**config.mk**
```make
export PLATFORM = asap7
export DESIGN_NAME = sram_sprite_reader_flat
export DESIGN_NICKNAME = d
export VERILOG_FILES = /design/src/rtl/sprite_pkg.sv /design/src/rtl/sram_sprite_reader_if.sv /design/src/rtl/pix_skid_fifo.sv /design/src/rtl/sram_sprite_reader.sv /design/src/flat_wrapper.sv
export SDC_FILE = /design/constraint.sdc
export NUM_CORES = 1
export LEC_CHECK = 0
export ABC_AREA = 1
export BUFFER_PORTS_ARGS = -buffer_cell BUFx2_ASAP7_75t_R
export CORE_MARGIN = 1
export CORE_UTILIZATION = 45
export CORNER = WC
export CTS_BUF_LIST = BUFx8_ASAP7_75t_R
export CTS_CLUSTER_SIZE = 25
export DETAILED_ROUTE_END_ITERATION = 8
export HOLD_SLACK_MARGIN = 12.0
export PLACE_DENSITY = 0.68
export SLEW_MARGIN = 20
export SYNTH_ARGS = -nofsm -noshare
export SYNTH_HDL_FRONTEND = slang
export SYNTH_SLANG_ARGS = --single-unit
```
**constraint.sdc**
```tcl
# times in ps, capacitances in fF
create_clock -name clk -period 535 [get_ports clk]
set_input_delay 26.75 -clock clk [delete_from_list [all_inputs] [get_ports clk]]
set_output_delay 26.75 -clock clk [all_outputs]
set_load 5 [all_outputs]
```
**src/rtl/sprite_pkg.sv**
```systemverilog
// Shared types and defaults for the sprite SRAM read path: FSM states,
// pixel FIFO geometry and the default pixel/address widths and colour key.
package sprite_pkg;

  typedef enum logic [1:0] {
    ST_IDLE,
    ST_FETCH,
    ST_DRAIN,
    ST_DONE
  } state_e;

  localparam int FIFO_DEPTH = 2;
  localparam int FIFO_CNT_W = $clog2(FIFO_DEPTH + 1);

  localparam int PIX_W_DEF  = 12;
  localparam int ADDR_W_DEF = 16;
  localparam int DIM_W_DEF  = 8;

  localparam logic [PIX_W_DEF-1:0] COLOR_KEY_DEF = 12'h0F0;

endpackage

```
**src/rtl/sram_sprite_reader_if.sv**
```systemverilog
// Control, SRAM read port and pixel stream of the sprite reader in one bundle;
// master is the reader itself, slave is the SRAM/compositor/sequencer side.
interface sram_sprite_reader_if
  import sprite_pkg::*;
#(
  parameter int DATA_WIDTH = PIX_W_DEF,
  parameter int ADDR_WIDTH = ADDR_W_DEF,
  parameter int DIM_W      = DIM_W_DEF
);
  logic                  start;
  logic [ADDR_WIDTH-1:0] base_addr;
  logic [DIM_W-1:0]      img_w;
  logic [DIM_W-1:0]      img_h;
  logic [DIM_W-1:0]      stride;
  logic                  busy;
  logic                  done;

  logic                  sram_en;
  logic                  sram_we;
  logic [ADDR_WIDTH-1:0] sram_addr;
  logic [DATA_WIDTH-1:0] sram_data;

  logic [DATA_WIDTH-1:0] pix_data;
  logic                  pix_valid;
  logic                  pix_ready;
  logic                  pix_last;
  logic                  pix_eof;
  logic                  pix_key;

  modport master (
    input  start, base_addr, img_w, img_h, stride, sram_data, pix_ready,
    output busy, done, sram_en, sram_we, sram_addr,
           pix_data, pix_valid, pix_last, pix_eof, pix_key
  );

  modport slave (
    output start, base_addr, img_w, img_h, stride, sram_data, pix_ready,
    input  busy, done, sram_en, sram_we, sram_addr,
           pix_data, pix_valid, pix_last, pix_eof, pix_key
  );

endinterface

```
**src/rtl/pix_skid_fifo.sv**
```systemverilog
// Two-entry synchronous FIFO that absorbs the SRAM read latency; head entry is
// presented combinationally. Single-bit pointers assume FIFO_DEPTH == 2.
module pix_skid_fifo
  import sprite_pkg::*;
#(
  parameter int WIDTH = PIX_W_DEF + 2
) (
  input  logic                  clk,
  input  logic                  reset,
  input  logic                  push,
  input  logic [WIDTH-1:0]      wdata,
  input  logic                  pop,
  output logic [WIDTH-1:0]      rdata,
  output logic [FIFO_CNT_W-1:0] count
);

  logic [WIDTH-1:0] mem [FIFO_DEPTH];
  logic             wr_ptr;
  logic             rd_ptr;
  logic             do_push;
  logic             do_pop;

  assign do_pop  = pop && (count != '0);
  assign do_push = push && ((count != FIFO_CNT_W'(FIFO_DEPTH)) || do_pop);
  assign rdata   = mem[rd_ptr];

  // NOTE: sequential state uses non-blocking assignments so every register
  // samples pre-edge values regardless of statement order.
  always_ff @(posedge clk) begin
    if (reset) begin
      // NOTE: the storage is cleared too (only two words) so pix_data reads
      // zero straight out of reset instead of stale pixels.
      for (int i = 0; i < FIFO_DEPTH; i++) mem[i] <= '0;
      wr_ptr <= 1'b0;
      rd_ptr <= 1'b0;
      count  <= '0;
    end else begin
      if (do_push) begin
        mem[wr_ptr] <= wdata;
        wr_ptr      <= ~wr_ptr;
      end
      if (do_pop) rd_ptr <= ~rd_ptr;
      count <= count + FIFO_CNT_W'(do_push) - FIFO_CNT_W'(do_pop);
    end
  end

endmodule

```
**src/rtl/sram_sprite_reader.sv**
```systemverilog
// Walks a rectangular sub-image in a 1-cycle-latency SRAM and streams pixels
// out on valid/ready. Define SRAM_READER_COLORKEY_EN to flag COLOR_KEY pixels.
module sram_sprite_reader
  import sprite_pkg::*;
#(
  parameter int DATA_WIDTH = PIX_W_DEF,
  parameter int ADDR_WIDTH = ADDR_W_DEF,
  parameter int DIM_W      = DIM_W_DEF
`ifdef SRAM_READER_COLORKEY_EN
  ,
  parameter logic [DATA_WIDTH-1:0] COLOR_KEY = COLOR_KEY_DEF
`endif
) (
  input logic                  clk,
  input logic                  reset,
  sram_sprite_reader_if.master bus
);

`ifdef SRAM_READER_COLORKEY_EN
  localparam int FLAG_W = 3;
`else
  localparam int FLAG_W = 2;
`endif
  localparam int PAY_W = DATA_WIDTH + FLAG_W;

  state_e                state;
  logic [DIM_W-1:0]      w_q, h_q, stride_q;
  logic [DIM_W-1:0]      col, row;
  logic [ADDR_WIDTH-1:0] row_base;
  logic [ADDR_WIDTH-1:0] last_addr;
  logic                  busy_q, done_q;
  logic                  inflight, infl_last, infl_eof;

  logic [FIFO_CNT_W-1:0] fifo_count;
  logic [PAY_W-1:0]      fifo_wdata, fifo_head;
  logic                  pix_valid, pop, issue, drain_complete;
  logic                  col_last, row_last;
  logic [2:0]            occupancy;
  logic [ADDR_WIDTH-1:0] cur_addr;

  assign pix_valid = (fifo_count != '0);
  assign pop       = pix_valid && bus.pix_ready;
  assign occupancy = 3'(fifo_count) + 3'(inflight);
  // Credit counts the slot freed by this cycle's pop, keeping 1 pixel/cycle.
  assign issue     = (state == ST_FETCH) && (occupancy < (3'd2 + 3'(pop)));
  assign cur_addr  = row_base + ADDR_WIDTH'(col);
  assign col_last  = (col == w_q - DIM_W'(1));
  assign row_last  = (row == h_q - DIM_W'(1));

  assign drain_complete = !inflight &&
                          ((fifo_count == '0) || ((fifo_count == FIFO_CNT_W'(1)) && pop));

`ifdef SRAM_READER_COLORKEY_EN
  assign fifo_wdata = {(bus.sram_data == COLOR_KEY), infl_eof, infl_last, bus.sram_data};
  assign bus.pix_key = fifo_head[DATA_WIDTH+2];
`else
  assign fifo_wdata = {infl_eof, infl_last, bus.sram_data};
  assign bus.pix_key = 1'b0;
`endif

  pix_skid_fifo #(.WIDTH(PAY_W)) u_fifo (
    .clk   (clk),
    .reset (reset),
    .push  (inflight),
    .wdata (fifo_wdata),
    .pop   (pop),
    .rdata (fifo_head),
    .count (fifo_count)
  );

  assign bus.pix_data  = fifo_head[DATA_WIDTH-1:0];
  assign bus.pix_last  = fifo_head[DATA_WIDTH];
  assign bus.pix_eof   = fifo_head[DATA_WIDTH+1];
  assign bus.pix_valid = pix_valid;
  assign bus.sram_en   = issue;
  assign bus.sram_we   = 1'b0;
  assign bus.sram_addr = issue ? cur_addr : last_addr;
  assign bus.busy      = busy_q;
  assign bus.done      = done_q;

  always_ff @(posedge clk) begin
    if (reset) begin
      state     <= ST_IDLE;
      w_q       <= '0;
      h_q       <= '0;
      stride_q  <= '0;
      col       <= '0;
      row       <= '0;
      row_base  <= '0;
      last_addr <= '0;
      busy_q    <= 1'b0;
      done_q    <= 1'b0;
      inflight  <= 1'b0;
      infl_last <= 1'b0;
      infl_eof  <= 1'b0;
    end else begin
      inflight  <= issue;
      infl_last <= issue && col_last;
      infl_eof  <= issue && col_last && row_last;
      if (issue) last_addr <= cur_addr;

      unique case (state)
        ST_IDLE: begin
          done_q <= 1'b0;
          if (bus.start) begin
            w_q      <= bus.img_w;
            h_q      <= bus.img_h;
            stride_q <= bus.stride;
            col      <= '0;
            row      <= '0;
            row_base <= bus.base_addr;
            busy_q   <= 1'b1;
            state    <= ((bus.img_w == '0) || (bus.img_h == '0)) ? ST_DONE : ST_FETCH;
          end
        end
        ST_FETCH: begin
          if (issue) begin
            if (col_last) begin
              col      <= '0;
              row      <= row + DIM_W'(1);
              row_base <= row_base + ADDR_WIDTH'(stride_q);
              if (row_last) state <= ST_DRAIN;
            end else begin
              col <= col + DIM_W'(1);
            end
          end
        end
        ST_DRAIN: begin
          // done rises as the final pixel handshakes, so it lands one cycle later.
          if (drain_complete) begin
            done_q <= 1'b1;
            busy_q <= 1'b0;
            state  <= ST_DONE;
          end
        end
        ST_DONE: begin
          // An empty job enters with done low and pulses on the way out.
          done_q <= !done_q;
          busy_q <= 1'b0;
          state  <= ST_IDLE;
        end
        default: state <= ST_IDLE;
      endcase
    end
  end

endmodule

```
**src/flat_wrapper.sv**
```systemverilog
// flat-port wrapper written by rule: the top's interface ports become plain ports
module sram_sprite_reader_flat import sprite_pkg::*;
#(
  parameter int DATA_WIDTH = PIX_W_DEF,
  parameter int ADDR_WIDTH = ADDR_W_DEF,
  parameter int DIM_W      = DIM_W_DEF

)
  (clk, reset, bus_start, bus_base_addr, bus_img_w, bus_img_h, bus_stride, bus_sram_data, bus_pix_ready, bus_busy, bus_done, bus_sram_en, bus_sram_we, bus_sram_addr, bus_pix_data, bus_pix_valid, bus_pix_last, bus_pix_eof, bus_pix_key);
  sram_sprite_reader_if #(.DATA_WIDTH(DATA_WIDTH), .ADDR_WIDTH(ADDR_WIDTH), .DIM_W(DIM_W)) bus_i ();
  input logic clk;
  input logic reset;
  input wire logic [$bits(bus_i.start)-1:0] bus_start;
  input wire logic [$bits(bus_i.base_addr)-1:0] bus_base_addr;
  input wire logic [$bits(bus_i.img_w)-1:0] bus_img_w;
  input wire logic [$bits(bus_i.img_h)-1:0] bus_img_h;
  input wire logic [$bits(bus_i.stride)-1:0] bus_stride;
  input wire logic [$bits(bus_i.sram_data)-1:0] bus_sram_data;
  input wire logic [$bits(bus_i.pix_ready)-1:0] bus_pix_ready;
  output wire logic [$bits(bus_i.busy)-1:0] bus_busy;
  output wire logic [$bits(bus_i.done)-1:0] bus_done;
  output wire logic [$bits(bus_i.sram_en)-1:0] bus_sram_en;
  output wire logic [$bits(bus_i.sram_we)-1:0] bus_sram_we;
  output wire logic [$bits(bus_i.sram_addr)-1:0] bus_sram_addr;
  output wire logic [$bits(bus_i.pix_data)-1:0] bus_pix_data;
  output wire logic [$bits(bus_i.pix_valid)-1:0] bus_pix_valid;
  output wire logic [$bits(bus_i.pix_last)-1:0] bus_pix_last;
  output wire logic [$bits(bus_i.pix_eof)-1:0] bus_pix_eof;
  output wire logic [$bits(bus_i.pix_key)-1:0] bus_pix_key;
  assign bus_i.start = bus_start;
  assign bus_i.base_addr = bus_base_addr;
  assign bus_i.img_w = bus_img_w;
  assign bus_i.img_h = bus_img_h;
  assign bus_i.stride = bus_stride;
  assign bus_i.sram_data = bus_sram_data;
  assign bus_i.pix_ready = bus_pix_ready;
  assign bus_busy = bus_i.busy;
  assign bus_done = bus_i.done;
  assign bus_sram_en = bus_i.sram_en;
  assign bus_sram_we = bus_i.sram_we;
  assign bus_sram_addr = bus_i.sram_addr;
  assign bus_pix_data = bus_i.pix_data;
  assign bus_pix_valid = bus_i.pix_valid;
  assign bus_pix_last = bus_i.pix_last;
  assign bus_pix_eof = bus_i.pix_eof;
  assign bus_pix_key = bus_i.pix_key;
  sram_sprite_reader #(.DATA_WIDTH(DATA_WIDTH), .ADDR_WIDTH(ADDR_WIDTH), .DIM_W(DIM_W)) u_core (.clk(clk), .reset(reset), .bus(bus_i));
endmodule
```
==> flow_summary.rst <==
.. list-table::
   :header-rows: 1

   * - Metric
     - Value
   * - Slowest CP cell
     - DFFHQNx1_ASAP7_75t_R
   * - Die height
     - 17.1 µm
   * - Number of buffers created by CTS
     - 9
   * - Die Outline Area
     - approximately 290 µm²
   * - Mean number of vias per cell
     - 6.27
   * - Pin count of the biggest net entering global routing
     - between 40 and 50
   * - CTS Root Cell
     - BUFx8_ASAP7_75t_R
   * - Proportion of synthesized chip area in sequential cells
     - a little under a third
   * - Global Route M2 Usage
     - approximately 20%
   * - Most common cell after layout, fill and taps aside
     - BUFx2_ASAP7_75t_R
   * - Total detailed-routing wirelength
     - between 1500 and 2000 µm
   * - Cell count of the worst hold path
     - 4
   * - Synthesized area per cell
     - ~0.12 µm²
   * - Largest buffer count on any clock path
     - 2
   * - Die width
     - between 15 and 20 µm
   * - Most used cells in the layout excluding fill and tap cells
     - BUFx2_ASAP7_75t_R, DFFHQNx1_ASAP7_75t_R, NAND2x1_ASAP7_75t_R, INVx1_ASAP7_75t_R, AOI21x1_ASAP7_75t_R
   * - Count of boundary I/O pins
     - a little over 90
   * - Layout cell share with drive strength beyond 1
     - a little over two fifths
   * - Via count of the first global-routing pass
     - just under 7000
   * - Final setup fails
     - 3
   * - Max cap viols
     - 0
   * - Mapped Cells
     - 836
   * - Post-route standard cell area excluding fillers
     - around 130 µm²
   * - Ordered cell list for the critical path
     - NOR2x1 -> FAx1 -> NOR2x1 -> OAI21x1 -> OAI21x1 -> BUFx3 -> AO21x1 -> AO21x1 -> NAND2x1 -> BUFx3
   * - Routed vias
     - approximately 7300
   * - Antenna diodes
     - 0
   * - Num rows
     - 55
   * - H-tree level count
     - 3
   * - Tcrit/Tclk final
     - 102%
   * - Core region area
     - ~220 µm²
   * - Residual DRC count
     - 0
   * - Tot GR Track Use
     - between 8 and 9%
   * - Synth-to-Final Area Change
     - 22.5%
   * - M3 capacity usage during global routing
     - between 10% and 20%
   * - Register-to-Register Setup Slack
     - 22 ps
   * - Instance area at placement
     - about 110 µm²
   * - Critical path launch point type
     - flop
   * - Wire length the detailed router placed on M2
     - around 840 µm
   * - Reg-to-reg endpoint
     - u_core.row_base[12]
   * - Setup skew after layout
     - 8.87 ps
   * - Final-report max-slew violation count
     - 0
   * - Worst hold slack across all endpoints
     - 20.9 ps
   * - Wire length of the first global-routing pass
     - approximately 3100 µm
   * - Worst IR Drop VDD
     - roughly 1600 µV
   * - Core Util, Final
     - ~56%
   * - Pre-CTS setup slack
     - around 5.3 ps
   * - Top achievable clock speed
     - 1840 MHz
   * - Gr busiest metal
     - M2
   * - Kind of capture point of the worst setup path
     - output pin
   * - Violations in the final reports
     - setup timing
   * - Number of buffers added on ports
     - 89
   * - Unrepaired setup endpoints after global routing
     - true
   * - Measured slew at the worst slew-check pin
     - approximately 200 ps
   * - Startpoint of the lowest-slack hold path
     - bus_pix_ready
   * - Placer's final routability congestion estimate
     - about 0.54
   * - Total power per unit cell area
     - roughly 4600 nW/µm²
   * - Critical path peak fanout
     - 4
   * - Clock transition at the registers of the reported paths
     - 34 ps
   * - Post-Syn Area
     - between 100 and 150 µm²
   * - CP max stage delay
     - 93 ps
   * - Average wire length per cell after detail routing
     - around 1.7 µm
   * - Total of flip-flops plus latches after synthesis
     - about 110
   * - Classification of the worst-slack hold path
     - in2reg
   * - Clock latency reported for the late side of the worst-skew pair
     - around 86 ps
   * - Setup Crit Path Kind
     - reg2out
   * - Leftover overflow at the end of global routing
     - 0
   * - Relative slew slack
     - between 30% and 40%
   * - Source of the worst register-to-register timing path
     - u_core.row_base[5]
   * - Worst Reg-to-Reg Cells
     - 13
   * - Final hold violation count
     - 0
   * - Detailed-routed wire length on M4
     - about 140 µm
   * - Number of unique standard cell types used by synthesis
     - 38
   * - Layout net count
     - about 1100
   * - M4 Track Usage GR
     - 2.07%
   * - Effective utilization at floorplan
     - 45.8%
   * - Number of design-rule violations left by the first detailed-router iteration
     - 137
   * - CTS tree
     - built
   * - Final ANT Viol Nets
     - 0
   * - Worst Path Required
     - just over 500 ps
   * - Setup slack after layout
     - -9.77 ps
   * - Wire length on M3
     - around 900 µm
   * - Half-perimeter wire length after detailed placement
     - around 1400 µm
   * - TritonRoute pass-1 iters
     - 3
   * - Leakage component of the power
     - roughly 1600 nW
   * - Syn. warnings
     - 1
   * - Worst Path Arrival
     - about 520 ps
   * - Status
     - finished with violations
   * - Final period demand of the worst path
     - around 540 ps
   * - Sinks on the clock net
     - 112
[routing by layer]
layer  vias up  share of wire, %
M4          62               7.2
M7           -                 0
M3         262                46
M1        3127                 -
M6           0                 0
M5           0               3.1
M2        3889                43
[worst max path at each step]
stage,start,to,slack (ps),depth (start not counted)
2_1_floorplan,u_core.col[1],u_core.last_addr[10],26,10
3_3_place_gp,u_core.w_q[0],u_core.col[2],8,10
3_5_place_dp,u_core.w_q[1],u_core.col[2],5,10
4_1_cts,u_core.col[5],bus_sram_addr[15],-13,12
5_1_grt,u_core.row_base[0],bus_sram_addr[14],-35,11
6_report,u_core.row_base[0],bus_sram_addr[9],-10,10
[power breakdown]
| part | total, W | switching, W | leakage, nW | internal, W |
|---|---|---|---|---|
| clock network | 0.000140 | 0.0000834 | 49.0 | 0.0000561 |
| registers | 0.000230 | 0.0000121 | 295 | 0.000217 |
| logic | 0.000202 | 0.000108 | 1250 | 0.0000931 |
[cells by family (layout without fill, tap and decap cells)]
family	after synthesis	after routing	share of synthesized area (%)
xor+xnor	50	50	7.87
other cells	1	2	0.0429
fa+ha+maj	3	3	0.528
flops	112	112	32.0
compound gates	241	241	25.6
simple gates	267	267	24.7
buf+inv	162	385	9.28
[registers in the layout, indices dropped and copies added (netlist names), named ones only]
signal,count
u_core.w_q,8
u_core.row_base,16
u_core.h_q,8
u_core.u_fifo.mem,28
u_core.u_fifo.count,2
u_core.stride_q,8
u_core.infl_eof,1
u_core.infl_last,1
u_core.bus.busy,1
u_core.u_fifo.wr_ptr,1
u_core.state,2
u_core.row,8
u_core.col,8
u_core.last_addr,16
u_core.u_fifo.rd_ptr,1
u_core.bus.done,1
u_core.inflight,1
[repair_timing]
item	4_1_cts	5_1_grt
setup endpoints to repair	20	20
hold endpoints to repair	59	0
pin swaps	19	32
resized for setup	27	10
cloned	0	0
setup buffers	33	24
hold buffers	82	0
[cell type report]
class	count	area (µm²)
fillers	1175	97.9
multi-input cells	561	60.3
flip-flops and latches	112	32.7
repair buffers	260	20.0
inverters	109	5.07
well taps	110	3.21
clock inverters	7	2.22
clock buffers	9	1.57
tie cells	2	0.0875
[Yosys cell counts]
cell type / instances / area, µm²
OR3x1_ASAP7_75t_R: 9 / 0.787
OR2x2_ASAP7_75t_R: 4 / 0.350
NOR3x1_ASAP7_75t_R: 4 / 0.642
AND3x2_ASAP7_75t_R: 1 / 0.102
XOR2x2_ASAP7_75t_R: 38 / 6.09
INVx8_ASAP7_75t_R: 1 / 0.146
TIELOx1_ASAP7_75t_R: 1 / 0.0437
BUFx12f_ASAP7_75t_R: 2 / 0.525
NAND2x1_ASAP7_75t_R: 105 / 9.19
FAx1_ASAP7_75t_R: 2 / 0.408
OA21x2_ASAP7_75t_R: 51 / 5.21
NOR2x1_ASAP7_75t_R: 63 / 5.51
BUFx3_ASAP7_75t_R: 3 / 0.262
NOR2x2_ASAP7_75t_R: 4 / 0.583
OAI21x1_ASAP7_75t_R: 39 / 4.55
XNOR2x2_ASAP7_75t_R: 11 / 1.76
AOI21x1_ASAP7_75t_R: 63 / 7.35
INVx1_ASAP7_75t_R: 106 / 4.64
NAND2x2_ASAP7_75t_R: 4 / 0.583
MAJx2_ASAP7_75t_R: 1 / 0.131
OR4x1_ASAP7_75t_R: 5 / 0.510
INVx2_ASAP7_75t_R: 2 / 0.117
OAI22x1_ASAP7_75t_R: 2 / 0.292
AND2x4_ASAP7_75t_R: 1 / 0.146
AOI22x1_ASAP7_75t_R: 2 / 0.292
BUFx6f_ASAP7_75t_R: 4 / 0.583
DFFHQNx1_ASAP7_75t_R: 112 / 32.7
AO22x1_ASAP7_75t_R: 14 / 1.84
AO21x1_ASAP7_75t_R: 53 / 4.64
AND4x1_ASAP7_75t_R: 1 / 0.102
OR5x1_ASAP7_75t_R: 1 / 0.117
AND2x2_ASAP7_75t_R: 37 / 3.24
AND3x1_ASAP7_75t_R: 16 / 1.40
BUFx2_ASAP7_75t_R: 44 / 3.21
AO32x1_ASAP7_75t_R: 14 / 1.63
XOR2x1_ASAP7_75t_R: 1 / 0.175
NAND3x1_ASAP7_75t_R: 12 / 1.92
OA211x2_ASAP7_75t_R: 3 / 0.350
[metrics by stage]
step,instances,power [W],TNS (ps)
after floorplan,837,0.000394,0
after global placement,1017,0.000417,0
after detailed placement,1017,0.000418,0
after CTS,1148,0.000568,-40.7
after global routing,1170,0.000589,-195
final,1170,0.000571,-22.1
[critical path, delay by kind of cell (launching register included)]
kind	cells	cell delay, ps
AO/OA/AOI/OAI	4	133
flip-flops	1	93
AND/OR/NAND/NOR	3	81
buffers and inverters	2	79
adder cells (fa/ha/maj)	1	48
Power figures use the tool's default switching activity.
